File: config.mk
export PLATFORM = asap7
export DESIGN_NAME = seg7_scan_capture
export DESIGN_NICKNAME = d
export VERILOG_FILES = /design/src/rtl/seg7_pkg.sv /design/src/rtl/seg7_pattern_decode.sv /design/src/rtl/seg7_scan_capture.sv
export SDC_FILE = /design/constraint.sdc
export NUM_CORES = 1
export LEC_CHECK = 0
export BUFFER_PORTS_ARGS = -buffer_cell BUFx2_ASAP7_75t_R
export CELL_PAD_IN_SITES_DETAIL_PLACEMENT = 0
export CELL_PAD_IN_SITES_GLOBAL_PLACEMENT = 1
export CORE_AREA = 1 1 14.7 14.9
export CORNER = WC
export CTS_CLUSTER_SIZE = 14
export DETAILED_ROUTE_END_ITERATION = 10
export DIE_AREA = 0 0 15.7 15.9
export PLACE_DENSITY_LB_ADDON = 0.08
export SKIP_LAST_GASP = 1
export SLEW_MARGIN = 20
export SYNTH_ARGS = -nofsm -noshare
export SYNTH_HDL_FRONTEND = slang
export SYNTH_SLANG_ARGS = --single-unit
File: constraint.sdc
# times in ps, capacitances in fF
create_clock -name clk -period 780 [get_ports clk]
set_input_delay 39 -clock clk [delete_from_list [all_inputs] [get_ports clk]]
set_output_delay 39 -clock clk [all_outputs]
set_load 2 [all_outputs]
File: src/rtl/seg7_pkg.sv
// Shared definitions for the 7-segment scan capture block: glyph encodings,
// blank codes and the capture FSM state type.
// Glyphs are active-low segment patterns on g..a (bit 6..0).
package seg7_pkg;

   localparam logic [6:0] SEG7_GLYPH_0 = 7'h40;
   localparam logic [6:0] SEG7_GLYPH_1 = 7'h79;
   localparam logic [6:0] SEG7_GLYPH_2 = 7'h24;
   localparam logic [6:0] SEG7_GLYPH_3 = 7'h30;
   localparam logic [6:0] SEG7_GLYPH_4 = 7'h19;
   localparam logic [6:0] SEG7_GLYPH_5 = 7'h12;
   localparam logic [6:0] SEG7_GLYPH_6 = 7'h03;
   localparam logic [6:0] SEG7_GLYPH_7 = 7'h78;
   localparam logic [6:0] SEG7_GLYPH_8 = 7'h00;
   localparam logic [6:0] SEG7_GLYPH_9 = 7'h18;
   localparam logic [6:0] SEG7_BLANK   = 7'h7F;

   localparam logic [3:0] BCD_BLANK = 4'hF;

   typedef enum logic [1:0] {
      WAIT   = 2'd0,
      SETTLE = 2'd1,
      HOLD   = 2'd2
   } cap_state_t;

endpackage

File: src/rtl/seg7_pattern_decode.sv
// Purpose : combinational 7-segment pattern (active-low g..a) -> {legal, BCD digit}.
// Ports   : pattern[6:0] in; legal out (1 = recognised glyph); digit[3:0] out (0 when illegal).
// Config  : SEG7_CAPTURE_BLANK_EN makes the all-off pattern legal and decodes it as BCD_BLANK.
module seg7_pattern_decode
   import seg7_pkg::*;
(
   input  logic [6:0] pattern,
   output logic       legal,
   output logic [3:0] digit
);

   always_comb begin
      legal = 1'b1;
      digit = 4'd0;
      case (pattern)
         SEG7_GLYPH_0: digit = 4'd0;
         SEG7_GLYPH_1: digit = 4'd1;
         SEG7_GLYPH_2: digit = 4'd2;
         SEG7_GLYPH_3: digit = 4'd3;
         SEG7_GLYPH_4: digit = 4'd4;
         SEG7_GLYPH_5: digit = 4'd5;
         SEG7_GLYPH_6: digit = 4'd6;
         SEG7_GLYPH_7: digit = 4'd7;
         SEG7_GLYPH_8: digit = 4'd8;
         SEG7_GLYPH_9: digit = 4'd9;
`ifdef SEG7_CAPTURE_BLANK_EN
         SEG7_BLANK:   digit = BCD_BLANK;
`else
         // A dark digit is treated as an error so a frame never completes with it.
         SEG7_BLANK: begin
            legal = 1'b0;
            digit = 4'd0;
         end
`endif
         default: begin
            legal = 1'b0;
            digit = 4'd0;
         end
      endcase
   end

endmodule

File: src/rtl/seg7_scan_capture.sv
// Purpose : receive side of a multiplexed 7-segment bus; filters each digit window for
//           stability, decodes it to BCD + dp and publishes whole frames with a strobe.
// Ports   : clk, rst (async active-high); seg_n[7:0] (dp,g..a active-low); dig_en_n[N-1:0]
//           (active-low one-hot); bcd_out[4N-1:0], dp_out[N-1:0], frame_valid, pat_err pulses.
// Config  : SEG7_CAPTURE_BLANK_EN (see seg7_pattern_decode) accepts all-off as a blank digit.
module seg7_scan_capture
   import seg7_pkg::*;
#(
   parameter int NUM_DIGITS    = 4,
   parameter int STABLE_CYCLES = 16
)
(
   input  logic                    clk,
   input  logic                    rst,
   input  logic [7:0]              seg_n,
   input  logic [NUM_DIGITS-1:0]   dig_en_n,
   output logic [4*NUM_DIGITS-1:0] bcd_out,
   output logic [NUM_DIGITS-1:0]   dp_out,
   output logic                    frame_valid,
   output logic                    pat_err
);

   localparam int IDX_W = (NUM_DIGITS > 1) ? $clog2(NUM_DIGITS) : 1;
   localparam int CNT_W = $clog2(STABLE_CYCLES + 1);
   localparam logic [CNT_W-1:0] CNT_MAX = CNT_W'(STABLE_CYCLES);
   localparam logic [CNT_W-1:0] CNT_ONE = CNT_W'(1);

   // Two-stage input synchroniser; every decision uses the second stage.
   logic [7:0]            seg_s1, seg_s2;
   logic [NUM_DIGITS-1:0] en_s1, en_s2;

   always_ff @(posedge clk or posedge rst) begin
      if (rst) begin
         seg_s1 <= 8'hFF;
         seg_s2 <= 8'hFF;
         en_s1  <= '1;
         en_s2  <= '1;
      end else begin
         seg_s1 <= seg_n;
         seg_s2 <= seg_s1;
         en_s1  <= dig_en_n;
         en_s2  <= en_s1;
      end
   end

   // Enable decode: count low enables and remember which one was low.
   logic [3:0]       low_cnt;
   logic [IDX_W-1:0] samp_idx;
   logic             samp_one_hot;

   always_comb begin
      low_cnt  = 4'd0;
      samp_idx = '0;
      for (int i = 0; i < NUM_DIGITS; i++) begin
         if (!en_s2[i]) begin
            low_cnt  = low_cnt + 4'd1;
            samp_idx = IDX_W'(i);
         end
      end
      samp_one_hot = (low_cnt == 4'd1);
   end

   // Capture FSM: state, latched window index/pattern, stability counter.
   cap_state_t       state, state_nxt;
   logic [IDX_W-1:0] cur_idx, idx_nxt;
   logic [7:0]       cur_pat, pat_nxt;
   logic [CNT_W-1:0] cnt, cnt_nxt;
   logic             accept;
   logic             same_sample;

   assign same_sample = samp_one_hot && (samp_idx == cur_idx) && (seg_s2 == cur_pat);

   always_ff @(posedge clk or posedge rst) begin
      if (rst) begin
         state   <= WAIT;
         cur_idx <= '0;
         cur_pat <= 8'h00;
         cnt     <= '0;
      end else begin
         state   <= state_nxt;
         cur_idx <= idx_nxt;
         cur_pat <= pat_nxt;
         cnt     <= cnt_nxt;
      end
   end

   always_comb begin
      state_nxt = state;
      idx_nxt   = cur_idx;
      pat_nxt   = cur_pat;
      cnt_nxt   = cnt;
      accept    = 1'b0;
      case (state)
         WAIT: begin
            if (samp_one_hot) begin
               state_nxt = SETTLE;
               idx_nxt   = samp_idx;
               pat_nxt   = seg_s2;
               cnt_nxt   = CNT_ONE;
            end
         end
         SETTLE, HOLD: begin
            if (!samp_one_hot) begin
               state_nxt = WAIT;
               cnt_nxt   = '0;
            end else if (!same_sample) begin
               // New window or new pattern: restart the stability count on it.
               state_nxt = SETTLE;
               idx_nxt   = samp_idx;
               pat_nxt   = seg_s2;
               cnt_nxt   = CNT_ONE;
            end else if (state == SETTLE) begin
               if (cnt == CNT_MAX - CNT_ONE) begin
                  cnt_nxt   = CNT_MAX;
                  accept    = 1'b1;
                  state_nxt = HOLD;
               end else begin
                  cnt_nxt = cnt + CNT_ONE;
               end
            end
            // HOLD with an unchanged sample: counter stays saturated, no re-accept.
         end
         default: begin
            state_nxt = WAIT;
            cnt_nxt   = '0;
         end
      endcase
   end

   // The accepted sample equals cur_pat, so decode the latched copy.
   logic       dec_legal;
   logic [3:0] dec_digit;

   seg7_pattern_decode u_decode (
      .pattern (cur_pat[6:0]),
      .legal   (dec_legal),
      .digit   (dec_digit)
   );

   // Shadow frame and per-digit seen mask.
   logic [4*NUM_DIGITS-1:0] shadow;
   logic [NUM_DIGITS-1:0]   shadow_dp;
   logic [NUM_DIGITS-1:0]   seen, seen_nxt;
   logic                    seen_full;
   logic                    good_accept;

   assign seen_full   = &seen;
   assign good_accept = accept && dec_legal;

   // Publishing clears the mask, but an accept landing on the same edge already
   // counts towards the next frame.
   always_comb begin
      seen_nxt = seen_full ? '0 : seen;
      if (good_accept) begin
         seen_nxt[cur_idx] = 1'b1;
      end
   end

   always_ff @(posedge clk or posedge rst) begin
      if (rst) begin
         shadow      <= '0;
         shadow_dp   <= '0;
         seen        <= '0;
         bcd_out     <= '0;
         dp_out      <= '0;
         frame_valid <= 1'b0;
         pat_err     <= 1'b0;
      end else begin
         frame_valid <= 1'b0;
         pat_err     <= 1'b0;
         seen        <= seen_nxt;
         if (seen_full) begin
            bcd_out     <= shadow;
            dp_out      <= shadow_dp;
            frame_valid <= 1'b1;
         end
         if (good_accept) begin
            shadow[{cur_idx, 2'b00} +: 4] <= dec_digit;
            shadow_dp[cur_idx]            <= ~cur_pat[7];
         end
         if (accept && !dec_legal) begin
            pat_err <= 1'b1;
         end
      end
   end

endmodule
Yosys cells after proc, flatten, opt, wreduce, memory -nomap -nowiden

Index checks and enable logic that the tools add are counted.

Add/sub/neg operators: 5
Order comparisons: 2
Eq/ne operators: 20
Shift operators: 2
Multiplexer cells: 42
Bitwise operators: 2
Reduce and logical (&&, ||, !) cells: 15

Operators by type and width:

| operator                                                               | count |
|---|---|
| 4-bit one-hot mux with 9 select lines                                  | 1 |
| 5-bit two-way mux                                                      | 5 |
| 8-bit two-way mux                                                      | 3 |
| 7-bit by 5-bit equality test with 1-bit output, second input constant  | 3 |
| 7-bit equality test, second input constant                             | 3 |
| 2-bit two-way mux                                                      | 10 |
| 4-bit two-way mux                                                      | 5 |
| 16-bit bitwise mux                                                     | 1 |
| 8-bit one-hot mux with 2 select lines                                  | 1 |
| 4-bit by 6-bit variable shift with 16-bit output, first input constant | 1 |
| 4-bit by 6-bit variable part select with 16-bit output                 | 1 |
| 7-bit by 6-bit equality test with 1-bit output, second input constant  | 2 |
| 4-bit by 1-bit adder with 4-bit output, second input constant          | 3 |
| 1-bit two-way mux                                                      | 11 |
| 5-bit one-hot mux with 2 select lines                                  | 1 |
| 10-bit OR reduction                                                    | 1 |
| 8-bit equality test                                                    | 1 |
| 4-bit inequality test, second input constant                           | 2 |
| 2-bit one-hot mux with 2 select lines                                  | 2 |
| 4-bit AND reduction                                                    | 2 |
| 7-bit by 2-bit equality test with 1-bit output, second input constant  | 1 |
| 7-bit zero test                                                        | 1 |
| 2-bit inequality test, second input constant                           | 3 |
| 4-bit negator with 6-bit output                                        | 1 |
| other kinds (19)                                                       | 23 |

Register bits after elaboration: 87
Output and inout bits: 22
Logic and storage cells: 103

Depth between registers and ports, before layout

Gate-level depths: netlist (run 1).

Depth after elaboration: 15
Gate-level depth with buffers: 9
Depth with buffers taken out: 6

Cells and area by module

A second synthesis (run 1) with hierarchy kept.

Cells, all modules: 405
Area, all modules: 61.178 um^2

Modules (own cells, without submodules):

| module              | times used | cells each | area each (um^2) | seq. area each (um^2) |
|---|---|---|---|---|
| seg7_scan_capture   | 1          | 365        | 57.299           | 32.980 |
| seg7_pattern_decode | 1          | 40         | 3.878            | 0.000 |

Least setup slack after synthesis (run 1)

OpenSTA, ideal clock, no wires.

Kind: register -> register
From: register cur_pat[5]
To: register cur_pat[0]
Data arrival time: 488.9 ps
Slack: 257.0 ps
Stages on the path, launching flop included: 9
Path buffers: 2
Path through: DFFASRHQNx1 -> XOR2x2 -> OR4x1 -> AOI211x1 -> AOI221x1 -> BUFx6f -> BUFx6f -> NAND2x1 -> OA21x2

Longest elaborated chain between the ends: 4

Ends and longest elaborated chain:

| what                                   | RTL line                | RTL |
|---|---|---|
| from (decl)                            | seg7_scan_capture.sv:66 | `logic [7:0] cur_pat, pat_nxt;` |
| from (signal assigned)                 | seg7_scan_capture.sv:82 | `cur_pat <= pat_nxt;` |
| 8-bit equality test                    | seg7_scan_capture.sv:71 | `assign same_sample = samp_one_hot && (samp_idx == cur_idx) && (seg_s2 == cur_pat);` |
| 1-bit logical AND                      | seg7_scan_capture.sv:71 |  |
| 2-bit inequality test (no source line) | --                      |  |
| 4-bit AND reduction (no source line)   | --                      |  |

No other way between the ends.
A chain may end at the register's enable or synchronous reset.

Worst setup path in the final report (run 1)

From: register cur_pat[3]
To: register cur_pat[7]

The elaborated chain is that of the path after synthesis.

==> results of run 1 <==
## power by group through the flow
stage | Combinational [W] | Clock, W | Sequential, W
floorplan | 0.0000319 | 0 | 0.0000791
global placement | 0.0000296 | 0 | 0.0000834
detailed placement | 0.0000296 | 0 | 0.0000834
CTS | 0.0000320 | 0.0000666 | 0.0000812
global route | 0.0000340 | 0.0000698 | 0.0000818
finish | 0.0000319 | 0.0000640 | 0.0000812
## state kept, by name (all words and copies together), names as in the netlist, 2 cells and up
signal and count:
bcd_out 16, cnt 5, cur_idx 2, cur_pat 8, dp_out 4, en_s1 4, en_s2 4, seen 4
seg_s1 8, seg_s2 8, shadow 16, shadow_dp 4, state 2
## what timing repair did
action / CTS / global route
hold buffers: 37 / 0
hold endpoints to repair: 37 / 0
gates resized for setup: 0 / 0
## worst max-delay path, cell delays in order (launching register included)
cell         delay [ps]
DFFASRHQNx1         150
XOR2x2               65
OR4x1                75
AOI211x1             82
AOI221x1             51
BUFx2                77
AND2x2               53
AOI21x1              18
## per-layer routing
metal | GRT usage [%] | vias to the layer above | share of wire [%]
M6 | 0 | 0 | 0
M4 | 1.62 | 26 | 5.1
M7 | 0 | - | 0
M2 | 12.2 | 2220 | 41
M5 | 2.08 | 0 | 2.8
M1 | - | 1532 | -
M3 | 11.4 | 116 | 51
## kinds of logic after synthesis
logic type / after synthesis / synth area share [%]
AOI/OAI and AO/OA: 96 / 16.9
xor gates and xnor gates: 13 / 3.49
buffers and inverters: 92 / 7.98
DFF: 87 / 54.1
other: 1 / 0.0717
and+or+nand+nor: 110 / 17.5
## synth_stat cells (all sizes together) (5+ instances only)
master	count	area, sq um
OR4	11	1.14
OR3	9	0.787
NOR2	7	0.612
XOR2	8	1.31
BUF	18	1.63
AND4	9	0.977
OR2	5	0.437
DFFASRHQN	87	33.0
AND3	9	0.787
OA21	51	5.21
INV	74	3.24
AO21	24	2.10
OR5	7	0.831
NAND2	41	3.65
XNOR2	5	0.816
## how the worst min path moves through the flow
stage / startpoint / end / slack (ps) / depth (start not counted)
4_1_cts: rst / dp_out[0] / 7 / 3
3_3_place_gp: seg_n[2] / seg_s1[2] / 46 / 1
6_report: rst / dp_out[0] / 3 / 3
3_5_place_dp: dig_en_n[0] / en_s1[0] / 46 / 1
5_1_grt: rst / bcd_out[0] / 2 / 3
2_1_floorplan: dig_en_n[0] / en_s1[0] / 20 / 0
## metrics by stage
step           total power (W)  hold slack (ps)  utilization [%]  cells
4_1_cts               0.000180             7.28             39.1    661
3_5_place_dp          0.000113             45.9             36.7    608
3_3_place_gp          0.000113             45.8             36.7    608
6_report              0.000177             3.34             39.1    661
2_1_floorplan         0.000111             20.1                -    485
5_1_grt               0.000186             1.85             39.1    661
## final cells by class
class / count / area (sq um)
Sequential cell: 87 / 33.0
Timing Repair Buffer: 76 / 5.57
Fill cell: 950 / 115
Multi-Input combinational cell: 219 / 23.1
Clock buffer: 11 / 1.27
Tie cell: 87 / 3.81
Tap cell: 102 / 2.97
Inverter: 74 / 3.28
Clock inverter: 5 / 0.496
==> flow_summary.toml, run 1 <==
[run_status]
outcome = "completed"

[setup_path]
crit_path_end_kind = "flip-flop"
required_ps = 848
critical_path_class = "flip-flop to flip-flop"
reg2reg_slack_ps = 180
rr_endpoint = "cur_pat[7]"
startpoint = "cur_pat[3]"
start_kind = "flip-flop"
reg2reg_depth = 7
crit_arrival_ps = 668
crit_path_end = "cur_pat[7]"
worstReg2RegStart = "cur_pat[3]"
cp_max_fo = 18

[route]
ant_nets = 0
drc = 0
wl_m2_um = 439
wirelength_um = 1070
wl_m4_um = 54
drtIter0Drc = 62
first_pass_iters = 3
vias = 3894
routedWlPerCell_um = 1.61
viasPerCell = 5.89
wl_m3_um = 542

[worst_hold_path]
hold_path.class = "input port to asynchronous set/reset pin"

[place]
dpl-instance-area_sq_um = 69.0
hpwl_um = 739
place_congestion = 0.526
pre_cts_slack_ps = 182
io_buffer_count = 35

[cells_and_area]
diodes = 0
nets = 568
final_cell_mix = "87 x DFFASRHQNx1, 87 x TIEHIx1, 74 x BUFx2, 73 x INVx1, 51 x OA21x2"
fin_area_sq_um = 73.5
drive_above_1_share_pct = 31.1
synthToLayoutAreaGrowth_pct = 20.5

[sta]
setup_violations = 0
worst_pin_slew_ps = 210
relSlewSlack_pct = 34.3
timing.fmax_mhz = 1670
finalClockSkew_ps = 7.48
rsz0062_at_grt = "no"
tns_ps = 0
period_needed_ps = 600
hold_viol = 0
finalCritPeriodShare_pct = 76.9
slew_viol_final = 0
fin_ws_ps = 180

[clock_network]
cts_setup_buffers = 0
cts_tree = "done"
ctsRootBufferMaster = "BUFx4"
clk_latency_ps = 96
path_clk_slew_ps = 42
cts_buffers = 9
clock_sinks = 87
htreeDepth = 3
clk_path_buf_depth = 2

[floorplanning]
chipHeight_um = 15.9
ios = 36
die_w_um = 15.7
die_area_sq_um = 250
rows = 51
core-area_sq_um = 188
start_util_pct = 32.4

[logic_synthesis]
synth_area_sq_um = 61.0
ys_types = 38
ys_ff_latch = 87
synthArstFlopShare_pct = 100
ys_seq_area_share_pct = 54.1
syn_avg_cell_area_sq_um = 0.153
syn_inst = 399
synth_ff_type = "DFFASRHQNx1"
yosysWarnings = 1

[power]
power.density_nw_per_um2 = 2410
ir_drop_v = 0.000705
pwr-share-clk_pct = 36.1
comb_power_share_pct = 18.0
internal-power_w = 0.000114
sw_frac_of_total_pct = 35.0
leakagePower_nw = 705
seq_power_share_pct = 45.8
switchingPower_w = 0.0000621

[job]
drv_cap = 0

[global_route]
grt_overflow = 0
grt_pass1_wl_um = 1760
grt_pass1_vias = 3630
grt_max_degree = 51
track_usage_pct = 5.59
Note: power is estimated with default switching activity, not from simulation.
==> run 2, diff against run 1 <==
==> constraint.sdc (replaced) <==
# times in ps, capacitances in fF
create_clock -name clk -period 480 [get_ports clk]
set_input_delay 24 -clock clk [delete_from_list [all_inputs] [get_ports clk]]
set_output_delay 24 -clock clk [all_outputs]
set_load 2 [all_outputs]
==> run 2 against run 1 <==
Setup slack worse by 180 ps; the flow now finishes with violations (setup timing); combinational power increased by 150%; wire length grew 7.3%; register-to-register slack lost 180 ps; critical endpoint is now shadow_dp[0]; clock power rose by 45%.
==> flow_summary.toml, run 2 (synthesis results as in run 1) <==
[run_status]
outcome = "complete, but fails checks"
violations = "setup timing"

[place]
pre_cts_slack_ps = -25.2
hpwl_um = 806
io_buffer_count = 35
place_congestion = 0.538
dpl-instance-area_sq_um = 73.6

[power]
seq_power_share_pct = 42.0
switchingPower_w = 0.000100
power.density_nw_per_um2 = 3700
ir_drop_v = 0.00159
internal-power_w = 0.000195
sw_frac_of_total_pct = 34.0
comb_power_share_pct = 26.7
leakagePower_nw = 827
pwr-share-clk_pct = 31.4

[route]
vias = 4222
first_pass_iters = 2
wirelength_um = 1140
ant_nets = 0
routedWlPerCell_um = 1.56
drtIter0Drc = 45
drc = 0
viasPerCell = 5.75

[setup_path]
start_kind = "flip-flop"
required_ps = 567
crit_path_end_kind = "flip-flop"
cp_max_fo = 8
critical_path_class = "flip-flop to flip-flop"
crit_arrival_ps = 570

[floorplanning]
chipHeight_um = 15.9
core-area_sq_um = 188
die_w_um = 15.7
rows = 51
ios = 36
start_util_pct = 32.4
die_area_sq_um = 250

[clock_network]
cts_tree = "done"
clock_sinks = 87
cts_buffers = 9
clk_path_buf_depth = 2
clk_latency_ps = 94
path_clk_slew_ps = 40
ctsRootBufferMaster = "BUFx4"
htreeDepth = 3

[cells_and_area]
final_common_cell = "BUFx2"
multi_input_area_sq_um = 23.7
final_core_util_pct = 42.5
fin_area_sq_um = 80.0
seq_area_sq_um = 33.0
diodes = 0
drive_above_1_share_pct = 39.7
synthToLayoutAreaGrowth_pct = 31.0
final_cell_mix = "134 x BUFx2, 87 x DFFASRHQNx1, 87 x TIEHIx1, 73 x INVx1, 51 x OA21x2"
nets = 643
fillers = 986
top_regs = "bcd_out x16, shadow x16"

[sta]
rsz0062_at_grt = "yes"
finalClockSkew_ps = 6.93
setup_violations = 13
period_needed_ps = 483
timing.fmax_mhz = 2070
worst_pin_slew_ps = 168
hold_viol = 0
finalCritPeriodShare_pct = 101
relSlewSlack_pct = 47.4
tns_ps = -18.8
fin_ws_ps = -2.79
holdWs_ps = 6.29
slew_viol_final = 0

[global_route]
track_usage_pct = 6.01
grt_overflow = 0
grt_pass1_vias = 3997
grt_max_degree = 55
grt_pass1_wl_um = 1910

[job]
drv_cap = 0

[worst_hold_path]
hold_path.class = "input port to asynchronous set/reset pin"
[run 2: critical path, stage by stage (launching register included)]
cell and delay, ps:
DFFASRHQNx1 113, XOR2x2 50, OR4x1 66, AOI211x1 31, BUFx6f 39, NAND2x2 25
OR5x1 103, OA21x2 47
[run 2: area by class of cell]
class | count | area share, %
Sequential cell | 87 | 41.2
Multi-Input combinational cell | 219 | 29.6
Timing Repair Buffer | 151 | 14.8
Tie cell | 87 | 4.76
Inverter | 74 | 4.10
Tap cell | 102 | 3.72
Clock buffer | 11 | 1.50
Clock inverter | 3 | 0.292
[run 2: path summary, 6_finish.rpt]
path | start | to | slack, ps | cells after the start
setup / recovery | cur_pat[5] | shadow_dp[0] | -3 | 7
setup reg to reg | cur_pat[5] | shadow_dp[0] | -3 | 7
hold reg to reg | seg_s1[7] | seg_s2[7] | 65 | 1
hold / removal | rst | cnt[1] | 6 | 4
min in group clk | seg_n[2] | seg_s1[2] | 28 | 5
max in group asynchronous | rst | bcd_out[10] | 296 | 5
[run 2: layer usage]
metal,global-route usage [%],routed length [um],vias up
M4,1.87,57,25
M1,-,-,1680
M5,1.60,28,0
M2,12.9,473,2408
M7,0,0,-
M3,12.8,584,109
M6,0,0,0
[run 2: power by group through the flow]
stage	clock [W]	sequential, W	combinational, W
after floorplan	0	0.000128	0.0000522
after CTS	0.0000959	0.000124	0.0000779
after global placement	0	0.000128	0.0000700
after global routing	0.000101	0.000125	0.0000834
after detailed placement	0	0.000128	0.0000702
final	0.0000928	0.000124	0.0000789
[run 2: timing repair]
action                                  in CTS  in global routing
endpoints found under the hold margin       45                  0
endpoints found under the setup margin      37                 38
setup buffers                                4                  4
hold buffers                                50                  0
gates resized for setup                      6                  3
pin swaps                                   25                 14
[run 2: stage by stage]
stage | instances | total power, W
finish | 734 | 0.000296
global route | 734 | 0.000309
CTS | 730 | 0.000298
detailed placement | 663 | 0.000198
global placement | 663 | 0.000198
floorplan | 485 | 0.000181
==> run 3, diff against run 2 <==
--- a/config.mk
+++ b/config.mk
@@ -14,6 +14,7 @@
 export DETAILED_ROUTE_END_ITERATION = 10
 export DIE_AREA = 0 0 15.7 15.9
 export PLACE_DENSITY_LB_ADDON = 0.08
+export RECOVER_POWER = 25
 export SKIP_LAST_GASP = 1
 export SLEW_MARGIN = 20
 export SYNTH_ARGS = -nofsm -noshare
==> run 3 against run 2 <==
The flow finishes with violations (slew limit, setup timing); sequential power is essentially flat; die area did not move; count of clock-buffer cells in the layout is the same; via count unchanged; cell count stayed put; sequential cell count did not move; combinational power is essentially flat; maximum frequency unchanged; non-clock buffer count did not move; register-to-register slack is essentially flat; largest power group unchanged; highest routed layer unchanged.
==> flow_summary.toml, run 3 (synthesis results as in run 1) <==
[cells_and_area]
nets = 643
drive_above_1_share_pct = 39.6
fillers = 985
final_cell_mix = "134 x BUFx2, 87 x DFFASRHQNx1, 87 x TIEHIx1, 74 x INVx1, 51 x OA21x2"
final_core_util_pct = 42.5
diodes = 0
fin_area_sq_um = 79.9
final_common_cell = "BUFx2"
synthToLayoutAreaGrowth_pct = 31.0
top_regs = "bcd_out x16, shadow x16"

[sta]
relSlewSlack_pct = -79.7
fin_ws_ps = -2.79
holdWs_ps = 28.3
timing.fmax_mhz = 2070
finalCritPeriodShare_pct = 101
slew_viol_final = 35
setup_violations = 13
hold_viol = 0
rsz0062_at_grt = "yes"
period_needed_ps = 483
finalClockSkew_ps = 6.93
worst_pin_slew_ps = 575

[clock_network]
clock_sinks = 87
path_clk_slew_ps = 40
cts_tree = "done"
htreeDepth = 3
clk_latency_ps = 94
ctsRootBufferMaster = "BUFx4"
clk_path_buf_depth = 2
cts_buffers = 9

[route]
top_layer = "M5"
wl_m4_um = 57
ant_nets = 0
drc = 0
drtIter0Drc = 45
vias = 4222
viasPerCell = 5.75
wl_m2_um = 473
routedWlPerCell_um = 1.56
wirelength_um = 1140
wl_m3_um = 584
first_pass_iters = 2

[worst_hold_path]
hold_path.class = "input port to flip-flop"
hold_depth = 5
min_to = "seg_s1[2]"
min_from = "seg_n[2]"

[setup_path]
crit_path_end_kind = "flip-flop"
rr_endpoint = "shadow_dp[0]"
reg2reg_depth = 7
critPathMaxStageDelay_ps = 113
path_cells = "XOR2x2 -> OR4x1 -> AOI211x1 -> BUFx6f -> NAND2x2 -> OR5x1 -> OA21x2"
worstReg2RegStart = "cur_pat[5]"
cp_max_fo = 8
critical_path_class = "flip-flop to flip-flop"
cpMaxStageDelayCell = "DFFASRHQNx1"
crit_buf_inv = 1
reg2reg_slack_ps = -3
start_kind = "flip-flop"
critPathTopFamily = "simple AND/OR/NAND/NOR gates"
required_ps = 567
crit_arrival_ps = 570

[place]
place_congestion = 0.538
hpwl_um = 806
dpl-instance-area_sq_um = 73.6
io_buffer_count = 35

[global_route]
grt_pass1_wl_um = 1910
grt_max_degree = 55
grt_pass1_vias = 3997
grt_overflow = 0
track_usage_pct = 6.01

[floorplanning]
start_util_pct = 32.4
die_area_sq_um = 250
core-area_sq_um = 188
die_w_um = 15.7
rows = 51
ios = 36
chipHeight_um = 15.9

[power]
ir_drop_v = 0.00159
power.density_nw_per_um2 = 3700
leakagePower_nw = 826

[run_status]
violations = "slew limit, setup timing"
outcome = "complete, but fails checks"

[job]
drv_cap = 0
## run 3: changes by cell type in the layout (fill, tap and decap cells not counted)
cell and change:
INVx4 -1, INVx1 +1
## run 3: power breakdown
part           switching (W)  leakage (nW)  internal (W)
sequential        0.00000534           183      0.000119
combinational      0.0000393           619     0.0000389
clock              0.0000557          23.6     0.0000371
total               0.000100           826      0.000195
## run 3: metrics by stage
stage	std cells	power (W)	setup TNS, ps	worst slack [ps]
2_1_floorplan	485	0.000181	-752	-39.8
3_3_place_gp	663	0.000198	-459	-22.7
3_5_place_dp	663	0.000198	-529	-25.2
4_1_cts	730	0.000298	-84.7	-7.67
5_1_grt	734	0.000309	-367	-17.2
6_report	734	0.000296	-18.8	-2.79
## run 3: metal layers
layer  vias to the layer above  track usage (%)
M4                          25             1.87
M5                           0             1.60
M3                         109             12.8
M2                        2408             12.9
M6                           0                0
M1                        1680                -
M7                           -                0
## run 3: final cells by class
cell class              instances  area [sq um]  area share [%]
flip-flops and latches         87          33.0            41.3
well taps                     102          2.97            3.72
repair buffers                151          11.8            14.8
inverters                      74          3.24            4.05
tie cells                      87          3.81            4.76
multi-input cells             219          23.7            29.6
clock buffers                  11          1.20            1.50
clock inverters                 3         0.233           0.292
## run 3: worst max-delay path by stage
| stage | slack (ps) | cells after the start | to | startpoint |
|---|---|---|---|---|
| 2_1_floorplan | -40 | 8 | cur_pat[0] | cur_pat[0] |
| 3_3_place_gp | -23 | 7 | shadow[1] | cur_pat[6] |
| 3_5_place_dp | -25 | 7 | shadow[1] | cur_pat[6] |
| 4_1_cts | -8 | 7 | shadow_dp[0] | cur_pat[5] |
| 5_1_grt | -17 | 7 | shadow_dp[0] | cur_pat[5] |
| 6_report | -3 | 7 | shadow_dp[0] | cur_pat[5] |
## run 3: worst reg2reg max path, stage by stage, from the launching register on
cell         delay (ps)
DFFASRHQNx1         113
XOR2x2               50
OR4x1                66
AOI211x1             32
BUFx6f               39
NAND2x2              26
OR5x1               103
OA21x2               47
## run 3: what timing repair did
action                                 4_1_cts  5_1_grt
resized for setup                            6        3
setup buffers                                4        4
pin swaps                                   25       14
hold buffers                                50        0
endpoints found under the hold margin       45        0
setup endpoints to repair                   37       38
